==> config.mk <==
export PLATFORM = ihp-sg13g2
export DESIGN_NAME = fetch_stage
export DESIGN_NICKNAME = d
export VERILOG_FILES = /design/src/rtl/fetch_stage.sv
export SDC_FILE = /design/constraint.sdc
export NUM_CORES = 1
export LEC_CHECK = 0
export BUFFER_PORTS_ARGS = -buffer_cell sg13g2_buf_2
export CAP_MARGIN = 20
export CORE_MARGIN = 35
export CORE_UTILIZATION = 42
export DETAILED_ROUTE_END_ITERATION = 8
export PLACE_DENSITY = 0.66
export SLEW_MARGIN = 20
export SYNTH_ARGS = -nofsm -noshare
export SYNTH_HDL_FRONTEND = slang
export SYNTH_SLANG_ARGS = --single-unit
export TNS_END_PERCENT = 10
==> constraint.sdc <==
create_clock -name clk -period 10.8 [get_ports clk]
set_clock_uncertainty 0.05 [all_clocks]
set_input_delay 2.16 -clock clk [delete_from_list [all_inputs] [get_ports clk]]
set_output_delay 2.16 -clock clk [all_outputs]
set_load 0.02 [all_outputs]
==> src/rtl/fetch_stage.sv <==
// fetch_stage: instruction-fetch stage of a 5-stage MIPS pipeline.
// It holds PC_F, issues instruction-memory requests and drives the IF/ID
// register (IR_D, pc4_D, valid_D). Taken branches and jumps keep their
// delay slot. A one-entry skid buffer covers hazard stalls, and flush
// redirects fetch for exceptions and ERET.
//
// Ports:
//   clk, reset           clock; asynchronous active-high reset
//   stall                hazard unit holds D and PC_F
//   take_D, npc          taken-redirect strobe (qualified by valid_D) and target
//   flush, flush_pc      exception/ERET redirect, highest priority
//   imem_ack, imem_rdata instruction memory response for imem_addr this cycle
//   imem_req, imem_addr  fetch request; the address equals PC_F
//   PC_F                 current fetch PC
//   IR_D, pc4_D, valid_D IF/ID pipeline register
module fetch_stage #(
    parameter logic [31:0] RESET_PC = 32'h0000_3000
) (
    input  logic        clk,
    input  logic        reset,
    input  logic        stall,
    input  logic        take_D,
    input  logic [31:0] npc,
    input  logic        flush,
    input  logic [31:0] flush_pc,
    input  logic        imem_ack,
    input  logic [31:0] imem_rdata,
    output logic        imem_req,
    output logic [31:0] imem_addr,
    output logic [31:0] PC_F,
    output logic [31:0] IR_D,
    output logic [31:0] pc4_D,
    output logic        valid_D
);

    localparam int unsigned XLEN = 32;

    typedef enum logic {
        ST_FETCH = 1'b0,
        ST_BUF   = 1'b1
    } state_e;

    state_e            state_q, state_d;
    logic [XLEN-1:0]   pc_q, pc_d;
    logic [XLEN-1:0]   buf_q, buf_d;
    logic              redir_pend_q, redir_pend_d;
    logic [XLEN-1:0]   redir_pc_q, redir_pc_d;
    logic [XLEN-1:0]   ir_q, ir_d;
    logic [XLEN-1:0]   pc4_q, pc4_d;
    logic              valid_q, valid_d;

    logic              fetch_ok;
    logic              redirect;
    logic [XLEN-1:0]   inst_f;
    logic [XLEN-1:0]   pc_plus4;

    // State register
    always_ff @(posedge clk or posedge reset) begin
        if (reset) begin
            state_q      <= ST_FETCH;
            pc_q         <= RESET_PC;
            buf_q        <= '0;
            redir_pend_q <= 1'b0;
            redir_pc_q   <= '0;
            ir_q         <= '0;
            pc4_q        <= '0;
            valid_q      <= 1'b0;
        end else begin
            state_q      <= state_d;
            pc_q         <= pc_d;
            buf_q        <= buf_d;
            redir_pend_q <= redir_pend_d;
            redir_pc_q   <= redir_pc_d;
            ir_q         <= ir_d;
            pc4_q        <= pc4_d;
            valid_q      <= valid_d;
        end
    end

    // Next-state logic, in priority order: flush, stall, deliver, bubble
    always_comb begin
        state_d      = state_q;
        pc_d         = pc_q;
        buf_d        = buf_q;
        redir_pend_d = redir_pend_q;
        redir_pc_d   = redir_pc_q;
        ir_d         = ir_q;
        pc4_d        = pc4_q;
        valid_d      = valid_q;

        fetch_ok = (state_q == ST_BUF) || imem_ack;
        inst_f   = (state_q == ST_BUF) ? buf_q : imem_rdata;
        redirect = valid_q & take_D & ~stall;
        pc_plus4 = pc_q + XLEN'(4);

        if (flush) begin
            pc_d         = flush_pc;
            ir_d         = '0;
            pc4_d        = '0;
            valid_d      = 1'b0;
            redir_pend_d = 1'b0;
            state_d      = ST_FETCH;
        end else if (stall) begin
            // Park a word that arrives during a stall so the memory can move on
            if (state_q == ST_FETCH && imem_ack) begin
                buf_d   = imem_rdata;
                state_d = ST_BUF;
            end
        end else if (fetch_ok) begin
            ir_d         = inst_f;
            pc4_d        = pc_plus4;
            valid_d      = 1'b1;
            state_d      = ST_FETCH;
            redir_pend_d = 1'b0;
            // The word delivered now is the delay slot when a redirect applies
            if (redirect) begin
                pc_d = npc;
            end else if (redir_pend_q) begin
                pc_d = redir_pc_q;
            end else begin
                pc_d = pc_plus4;
            end
        end else begin
            ir_d    = '0;
            valid_d = 1'b0;
            // Delay slot is still unfetched at PC_F; remember the target
            if (redirect) begin
                redir_pend_d = 1'b1;
                redir_pc_d   = npc;
            end
        end
    end

    assign imem_req  = (state_q == ST_FETCH);
    assign imem_addr = pc_q;
    assign PC_F      = pc_q;
    assign IR_D      = ir_q;
    assign pc4_D     = pc4_q;
    assign valid_D   = valid_q;

endmodule

==> results of run 1 <==
## registers in the layout, summed over array words and instances, names as in the netlist
name and cells:
redir_pc_q 32, IR_D 32, state_q 1, valid_D 1
buf_q 32, PC_F 32, pc4_D 32, redir_pend_q 1
## Yosys cell counts
library cell     number  area (sq um)
sg13g2_a21o_1         8           102
sg13g2_a21oi_1       35           318
sg13g2_a221oi_1      44           639
sg13g2_a22oi_1       16           174
sg13g2_and2_1        18           163
sg13g2_and3_1         9           114
sg13g2_and4_1         2          29.0
sg13g2_buf_1         88           639
sg13g2_buf_2          9          81.6
sg13g2_buf_4          4          58.1
sg13g2_buf_8          3          70.8
sg13g2_dfrbpq_1     163          7990
sg13g2_inv_1         30           163
sg13g2_mux2_1        75          1360
sg13g2_nand2_1       52           377
sg13g2_nand2b_1       7          63.5
sg13g2_nand3_1       28           254
sg13g2_nand3b_1       8           102
sg13g2_nand4_1        8          87.1
sg13g2_nor2_1        69           501
sg13g2_nor2_2         2          21.8
sg13g2_nor2b_1       10          90.7
sg13g2_nor3_1        58           526
sg13g2_nor3_2         1          16.3
sg13g2_nor4_1         5          54.4
sg13g2_nor4_2         2          43.5
sg13g2_o21ai_1       79           717
sg13g2_or2_1          4          36.3
sg13g2_or3_1          2          25.4
sg13g2_or4_1          1          14.5
sg13g2_or4_2          1          16.3
sg13g2_xnor2_1       13           189
sg13g2_xor2_1         9           131
## logic make-up after synthesis
logic type | count (synthesis) | synth area share (%)
flip-flops | 163 | 52.7
AO/OA/AOI/OAI | 182 | 12.8
AND/OR/NAND/NOR | 287 | 16.7
XOR/XNOR | 22 | 2.11
buffers and inverters | 134 | 6.68
multiplexers | 75 | 8.97
## per-stage QoR
step                instances  hold WS [ns]
global route             1148         0.260
CTS                      1148         0.233
detailed placement       1096         0.232
finish                   1148         0.231
floorplan                 863         0.213
global placement         1096         0.222
## where the power goes
group / total, mW / internal [mW] / switching (mW)
Sequential: 0.942 / 0.906 / 0.0357
Clock: 0.644 / 0.440 / 0.203
Combinational: 0.202 / 0.0869 / 0.115
Total: 1.79 / 1.43 / 0.354
## metal layers
| metal | global-route usage, % | wire [um] |
|---|---|---|
| Metal2 | 20.3 | 22800 |
| Metal3 | 12.9 | 19100 |
| Metal4 | 0.168 | 1070 |
| Metal5 | 0 | 0 |
## path summary, 6_finish.rpt
path	from	endpoint	slack [ns]	cells past startpoint
max	stall	redir_pc_q[16]	7.27	8
min	pc4_D[10]	pc4_D[10]	0.23	2
max reg2reg	PC_F[3]	PC_F[21]	8.91	7
min reg2reg	pc4_D[10]	pc4_D[10]	0.23	2
max in group asynchronous	reset	redir_pc_q[23]	7.56	6
min in group asynchronous	reset	IR_D[2]	2.08	2
## final cells by class
type | instances | area (sq um)
Inverter | 30 | 163
Timing Repair Buffer | 337 | 2860
Sequential cell | 163 | 7990
Clock inverter | 3 | 16.3
Clock buffer | 49 | 1500
Multi-Input combinational cell | 566 | 6170
Fill cell | 1979 | 16400
## worst reg2reg max path, stage by stage, from the launching register on
cell	delay [ns]
sg13g2_dfrbpq_1	0.28
sg13g2_nand4_1	0.35
sg13g2_buf_1	0.22
sg13g2_nor4_2	0.20
sg13g2_buf_1	0.24
sg13g2_nand3_1	0.19
sg13g2_mux2_1	0.16
sg13g2_o21ai_1	0.08
==> results.yml, run 1 <==
logic_synthesis:
  synth-seq-area-share_pct: 52.7
  mappedNetlistNets: 965
  netlist_instances: 863
  postSynthRegisterBits: 163
  syn_avg_cell_area_sq_um: 17.6
  post_synth_num_cell_types: 33
  syn-cell-area_sq_mm: 0.0152
  yosys_warning_count: 1
timing:
  worst_slew_margin_rel_pct: 78.1
  hold_viol: 0
  setup_slack_ns: 7.27
  worstMarginPinSlew_ns: 0.548
  timing.final.crit_share_pct: 32.7
  drv_fanout: 1
  final_period_minus_worst_setup_slack_ns: 3.53
  unrepaired_setup_endpoints_after_global_routing: "no"
  fin_setup_tns_ns: 0
  max_clock_freq_mhz: 283
  final_max_slew_viol_count: 0
  setup_viol: 0
global_route:
  grt-ovfl-total: 0
  grt_pass1_wl_mm: 62.4
  grt_start_max_net_pins: 17
  grt_use_total_pct: 8.15
  via_count_of_the_first_global_routing_pass: 7826
  antenna_found_initial: 0
floorplanning:
  die_h_um: 260
  initial_core_util_pct: 43.2
  floorplan.rows: 49
  floorplan.tapcells: 0
  coreArea_sq_mm: 0.0351
  die_w_um: 260
  pin_count: 232
  design.die.area_sq_mm: 0.0676
place:
  post-dp-hpwl_mm: 35.1
  portBuffers: 231
  post_dp_cell_area_sq_mm: 0.0172
  dp_worst_setup_slack_ns: 6.91
  gp_routability_congestion: 0.554
clock_network:
  cts.repair.resized: 0
  root_buffer: "sg13g2_buf_8"
  cts_tree: "built"
  cts_hold_repair.buffers: 0
  postCtsSetupRepairBufs: 0
  clkLatencyLatePin_ns: 0.37
  tritoncts.num_buffers: 49
  clk_pin_slew_ns: 0.03
  clock_path_buffers: 3
  tritoncts_num_sinks: 163
  htreeDepth: 5
finish:
  finish.instance_area_sq_mm: 0.0187
  final_common_cell: "sg13g2_buf_2"
  antenna_cells_inserted: 0
  syn_to_final_growth_pct: 23.3
  finalNetCount: 1249
  fin_util_pct: 53.2
  post_route_cells_drive_above_1_share_pct: 24.9
  most_used_cells_in_the_layout_excluding_fill_and_tap_cells: "231 x sg13g2_buf_2, 163 x sg13g2_dfrbpq_1, 106 x sg13g2_buf_1, 79 x sg13g2_o21ai_1, 75 x sg13g2_mux2_1"
critical_path:
  worst_ep_required_time_ns: 11.00
  critical_path.slowest_cell: "sg13g2_nand3_1"
  worstSetupEndpointType: "register"
  timing.critical_path.fanout_max: 8
  delay_contributed_by_the_slowest_stage_of_the_critical_path_ns: 0.28
  worst_path_dominant_cell_family: "buffers and inverters"
  setup.worst_path.class: "in2reg"
  cp_cell_sequence: "buf_2 > buf_1 > inv_1 > and3_1 > nand3_1 > buf_1 > buf_1 > mux2_1"
  crit_top_cell: "sg13g2_buf_1"
  critical_path_arrival_ns: 3.73
  critPathLaunchType: "input port"
  path_buf_inv: 5
drt:
  detailroute.via_count: 7426
  drt_drc_violations_left: 0
  route.detailed.vias_per_inst: 6.47
  first_iter_violations: 556
  routed_wire_length_per_instance_um: 37.4
  drt_wl_total_mm: 43.0
  ant_nets: 0
  drtPass1Iterations: 4
pwr:
  irDropWorstVdd_v: 0.00252
  power_density_over_the_cells_mw_per_mm2: 95.6
  power.leakage_nw: 1150
  design_power_total_mw: 1.79
outcome:
  failed_checks: "max-fanout violations"
  outcome: "complete, but fails checks"
flow_run:
  number_of_max_cap_violations: 0
worst_hold_path:
  hold_path.class: "reg2reg"
Power figures use the tool's default switching activity.
==> inputs of run 2 (changes only) <==
PLACE_DENSITY = 0.69   (was 0.66)
clock period = 3.2 ns   (was 10.8 ns; I/O delays follow)
==> run 2 against run 1 <==
- the flow still finishes with violations (max-fanout violations)
- count of clock-buffer cells in the layout unchanged
- final area rose by 0.19%
- combinational power grew to 3.4 times the previous value
- global-route usage about the same
- power grew to 3.4 times the previous value
- wire length increased by 0.50%
- first-iteration DRC count shrank 7.7%
- register-to-register slack worse by 7.6 ns
==> results.yml, run 2 (same netlist as run 1, synthesis figures left out) <==
outcome:
  failed_checks: "max-fanout violations"
  outcome: "complete, but fails checks"
worst_hold_path:
  hold_end: "pc4_D[13]"
  hold_path.class: "reg2reg"
  holdCritStartpoint: "pc4_D[13]"
  min_path_cells: 2
finish:
  antenna_cells_inserted: 0
  layout.cells.non_filler: 1150
  syn_to_final_growth_pct: 23.6
  num-fill-cells: 1943
  post_route_cells_drive_above_1_share_pct: 25.2
  final_common_cell: "sg13g2_buf_2"
  finalNetCount: 1251
  most_used_cells_in_the_layout_excluding_fill_and_tap_cells: "233 x sg13g2_buf_2, 163 x sg13g2_dfrbpq_1, 105 x sg13g2_buf_1, 79 x sg13g2_o21ai_1, 75 x sg13g2_mux2_1"
critical_path:
  delay_contributed_by_the_slowest_stage_of_the_critical_path_ns: 0.37
  critPathLaunchType: "register"
  critical_path.slowest_cell: "sg13g2_nor4_2"
  worstSetupEndpointType: "register"
  slack_of_the_worst_reg_to_reg_path_ns: 1.35
  worst_r2r_path_cells: 6
  cp-startpoint: "PC_F[6]"
  setup.worst_path.class: "reg2reg"
  worst_ep_required_time_ns: 3.39
  path_depth: 6
  worst_path_dominant_cell_family: "simple AND/OR/NAND/NOR gates"
  cp_cell_sequence: "nand2_1 > nor4_2 > buf_1 > nand3_1 > xor2_1 > a221oi_1"
  path_buf_inv: 1
  reg2reg_from: "PC_F[6]"
  reg2reg_to: "PC_F[30]"
  critical_path_arrival_ns: 2.05
  timing.critical_path.fanout_max: 8
timing:
  final_max_slew_viol_count: 0
  hold_viol: 0
  worstMarginPinSlew_ns: 0.533
  drv_fanout: 1
  worst_slew_margin_rel_pct: 78.7
  timing.final.crit_share_pct: 57.9
  final_period_minus_worst_setup_slack_ns: 1.85
  fin_setup_tns_ns: 0
  setup_viol: 0
  max_clock_freq_mhz: 540
  unrepaired_setup_endpoints_after_global_routing: "no"
drt:
  first_iter_violations: 513
  drt_wl_total_mm: 43.2
  ant_nets: 0
  detailroute.via_count: 7633
  route.detailed.vias_per_inst: 6.64
  drtPass1Iterations: 5
  routed_wire_length_per_instance_um: 37.6
  drt_drc_violations_left: 0
floorplanning:
  floorplan.tapcells: 0
  initial_core_util_pct: 43.2
  pin_count: 232
  design.die.area_sq_mm: 0.0676
  die_h_um: 260
  floorplan.rows: 49
  coreArea_sq_mm: 0.0351
  die_w_um: 260
pwr:
  power.combinational.fraction_pct: 11.3
  power.leakage_nw: 1150
  switching_power_mw: 1.19
  intPower_mw: 4.84
  power.clock.fraction_pct: 36.0
  share_seq_of_total_power_pct: 52.7
  design_power_total_mw: 6.03
  power.share.switching_pct: 19.8
  power_density_over_the_cells_mw_per_mm2: 322
  irDropWorstVdd_v: 0.00568
global_route:
  use_metal3_pct: 12.5
  globalRoutemetal4Util_pct: 0.411
  grt_most_used_layer: "Metal2"
  grt_use_total_pct: 8.16
  grt_start_max_net_pins: 17
  grt_pass1_wl_mm: 62.5
  via_count_of_the_first_global_routing_pass: 7794
  antenna_found_initial: 0
  grt-ovfl-total: 0
  metal2_usage_pct: 20.6
place:
  gp_routability_congestion: 0.551
  post-dp-hpwl_mm: 35.1
  post-place-cells: 1098
  portBuffers: 231
clock_network:
  clkLatencyLatePin_ns: 0.38
  clk_pin_slew_ns: 0.03
  postCtsSetupRepairBufs: 0
  cts.repair.resized: 0
  root_buffer: "sg13g2_buf_8"
  cts_hold_repair.buffers: 0
  htreeDepth: 5
  tritoncts.num_buffers: 49
  tritoncts_num_sinks: 163
  cts_tree: "built"
  clock_path_buffers: 3
flow_run:
  number_of_max_cap_violations: 0
-- run 2: cell type report --
cell class / count / area (sq um) / share of cell area [%]
Clock inverter: 3 / 16.3 / 0.0872
Timing Repair Buffer: 339 / 2900 / 15.5
Clock buffer: 49 / 1500 / 8.03
Sequential cell: 163 / 7990 / 42.6
Inverter: 30 / 165 / 0.881
Multi-Input combinational cell: 566 / 6170 / 32.9
-- run 2: power by group through the flow --
stage	Clock (mW)	Combinational, mW	Sequential [mW]
floorplan	0	0.380	3.22
global placement	0	0.676	3.19
detailed placement	0	0.686	3.20
CTS	2.18	0.689	3.18
global route	2.27	0.745	3.20
finish	2.17	0.685	3.18
-- run 2: worst reg2reg max path: cells and delay by family (launching register included) --
kind | cells | stage delay (ns)
flops | 1 | 0.27
compound gates | 1 | 0.15
xor+xnor | 1 | 0.17
simple gates | 3 | 0.84
buf+inv | 1 | 0.23
-- run 2: through the flow --
stage	util, %	hold WS (ns)	setup slack (ns)	instance area, sq um
global route	53.4	0.254	1.20	18700
global placement	49.0	0.223	1.04	17200
detailed placement	49.0	0.236	0.976	17200
floorplan	-	0.213	0.889	15200
finish	53.4	0.238	1.35	18700
CTS	53.4	0.243	1.37	18700
-- run 2: worst max-delay path by stage --
stage          slack [ns]       endpoint
3_3_place_gp         1.04  redir_pc_q[5]
3_5_place_dp         0.98       PC_F[13]
4_1_cts              1.37       PC_F[13]
6_report             1.35       PC_F[30]
5_1_grt              1.20       PC_F[30]
2_1_floorplan        0.89        IR_D[0]
-- run 2: per-layer routing --
layer   wire length [um]  vias to the layer above
Metal2             22800                     3652
Metal1                 -                     3733
Metal4              2030                        4
Metal5                10                        -
Metal3             18300                      244
==> inputs of run 3 (changes only) <==
clock period = 1.7 ns   (was 3.2 ns; I/O delays follow)
==> run 3 against run 2 <==
- die area did not move
- worst setup slack got worse by 1.2 ns
- final area increased by 2.3%
- the run still ends with max-fanout violations unresolved
- critical path depth grew 1
- wire length grew 0.62%
- fmax rose by 19%
- clock power is 88% higher
- utilization grew 1.3 points
- global-route usage grew 0.091 points
- sequential power rose by 87%
- via count is 1.5% higher
==> results.yml, run 3 (same netlist as run 1, synthesis figures left out) <==
clock_network:
  clock_path_buffers: 3
  root_buffer: "sg13g2_buf_8"
  htreeDepth: 5
  clk_pin_slew_ns: 0.03
  clkLatencyLatePin_ns: 0.37
  cts_hold_repair.buffers: 0
  cts_tree: "built"
  tritoncts.num_buffers: 49
  tritoncts_num_sinks: 163
  cts.repair.resized: 0
  postCtsSetupRepairBufs: 0
global_route:
  antenna_found_initial: 0
  grt_pass1_wl_mm: 62.9
  grt_use_total_pct: 8.26
  grt-ovfl-total: 0
  via_count_of_the_first_global_routing_pass: 7933
  grt_start_max_net_pins: 17
drt:
  routed_wire_length_per_instance_um: 36.3
  drt_wl_total_mm: 43.5
  ant_nets: 0
  first_iter_violations: 493
  drt_drc_violations_left: 0
  drtPass1Iterations: 4
  detailroute.via_count: 7750
  route.detailed.vias_per_inst: 6.47
outcome:
  outcome: "complete, but fails checks"
  failed_checks: "max-fanout violations"
finish:
  finish.instance_area_sq_mm: 0.0192
  syn_to_final_growth_pct: 26.5
  finalNetCount: 1298
  most_used_cells_in_the_layout_excluding_fill_and_tap_cells: "246 x sg13g2_buf_2, 163 x sg13g2_dfrbpq_1, 133 x sg13g2_buf_1, 79 x sg13g2_o21ai_1, 75 x sg13g2_mux2_1"
  layout.cells.non_filler: 1197
  post_route_cells_drive_above_1_share_pct: 25.8
  final_common_cell: "sg13g2_buf_2"
  antenna_cells_inserted: 0
critical_path:
  worst_r2r_path_cells: 7
  slack_of_the_worst_reg_to_reg_path_ns: 0.14
  critical_path.slowest_cell: "sg13g2_nand4_1"
  path_buf_inv: 2
  critical_path_arrival_ns: 1.75
  cp_cell_sequence: "nand4_1 > buf_1 > buf_1 > nor3_1 > nand4_1 > xor2_1 > o21ai_1"
  critPathLaunchType: "register"
  worst_path_dominant_cell_family: "simple AND/OR/NAND/NOR gates"
  worstSetupEndpointType: "register"
  timing.critical_path.fanout_max: 7
  reg2reg_to: "PC_F[26]"
  reg2reg_from: "PC_F[5]"
  setup.worst_path.class: "reg2reg"
  worst_ep_required_time_ns: 1.89
  delay_contributed_by_the_slowest_stage_of_the_critical_path_ns: 0.27
place:
  gp_routability_congestion: 0.555
  dp_worst_setup_slack_ns: 0.0933
  portBuffers: 231
  post_dp_cell_area_sq_mm: 0.0177
  post-place-cells: 1145
  post-dp-hpwl_mm: 35.6
pwr:
  power_density_over_the_cells_mw_per_mm2: 594
  power.leakage_nw: 1130
  irDropWorstVdd_v: 0.0145
timing:
  fin_setup_tns_ns: 0
  setup_viol: 0
  worstMarginPinSlew_ns: 0.344
  setup_slack_ns: 0.140
  final_period_minus_worst_setup_slack_ns: 1.56
  drv_fanout: 1
  worst_slew_margin_rel_pct: 86.3
  max_clock_freq_mhz: 641
  unrepaired_setup_endpoints_after_global_routing: "no"
  timing.final.crit_share_pct: 91.8
  hold_viol: 0
  final_max_slew_viol_count: 0
floorplanning:
  floorplan.rows: 49
  die_w_um: 260
  initial_core_util_pct: 43.2
  pin_count: 232
  design.die.area_sq_mm: 0.0676
  die_h_um: 260
  coreArea_sq_mm: 0.0351
  floorplan.tapcells: 0
worst_hold_path:
  min_path_cells: 3
  hold_path.class: "in2reg"
  holdCritStartpoint: "flush_pc[1]"
  hold_end: "PC_F[1]"
flow_run:
  number_of_max_cap_violations: 0
==> run 3: area by class of cell <==
| type | instances | area [sq um] |
|---|---|---|
| Fill cell | 1946 | 15900 |
| Sequential cell | 163 | 7990 |
| Multi-Input combinational cell | 566 | 6170 |
| Timing Repair Buffer | 386 | 3330 |
| Clock buffer | 49 | 1500 |
| Inverter | 30 | 169 |
| Clock inverter | 3 | 16.3 |
==> run 3: metal layers <==
| metal | vias up | track usage, % | wire length (um) |
|---|---|---|---|
| Metal1 | 3836 | - | - |
| Metal5 | - | 0 | 11 |
| Metal4 | 2 | 0.112 | 1470 |
| Metal3 | 221 | 12.7 | 18700 |
| Metal2 | 3691 | 21.0 | 23300 |
==> run 3: worst reg2reg max path, stage delays in order (launching register included) <==
cell	delay (ns)
sg13g2_dfrbpq_1	0.18
sg13g2_nand4_1	0.11
sg13g2_buf_1	0.18
sg13g2_buf_1	0.13
sg13g2_nor3_1	0.25
sg13g2_nand4_1	0.27
sg13g2_xor2_1	0.16
sg13g2_o21ai_1	0.10
==> run 3: per-stage QoR <==
stage	hold WS, ns	utilization (%)	power (mW)
after detailed placement	0.226	50.3	7.35
after CTS	0.0699	54.6	11.4
after global routing	0.0619	54.6	11.7
after global placement	0.224	50.3	7.33
after floorplan	0.213	-	6.76
final	0.0897	54.6	11.4
==> run 3: worst max-delay path by stage <==
stage / start / endpoint / slack (ns) / depth (start not counted)
after floorplan: PC_F[2] / PC_F[16] / 0.28 / 8
after global placement: flush / PC_F[12] / 0.1 / 7
after detailed placement: imem_ack / IR_D[12] / 0.09 / 7
after CTS: PC_F[5] / PC_F[26] / 0.17 / 7
after global routing: PC_F[5] / PC_F[26] / 0.03 / 7
final: PC_F[5] / PC_F[26] / 0.14 / 7
==> run 3: report_power, final <==
part           switching (mW)  internal, mW  total (mW)
clock                    1.28          2.79        4.08
sequential              0.190          5.76        5.95
combinational           0.782         0.583        1.37
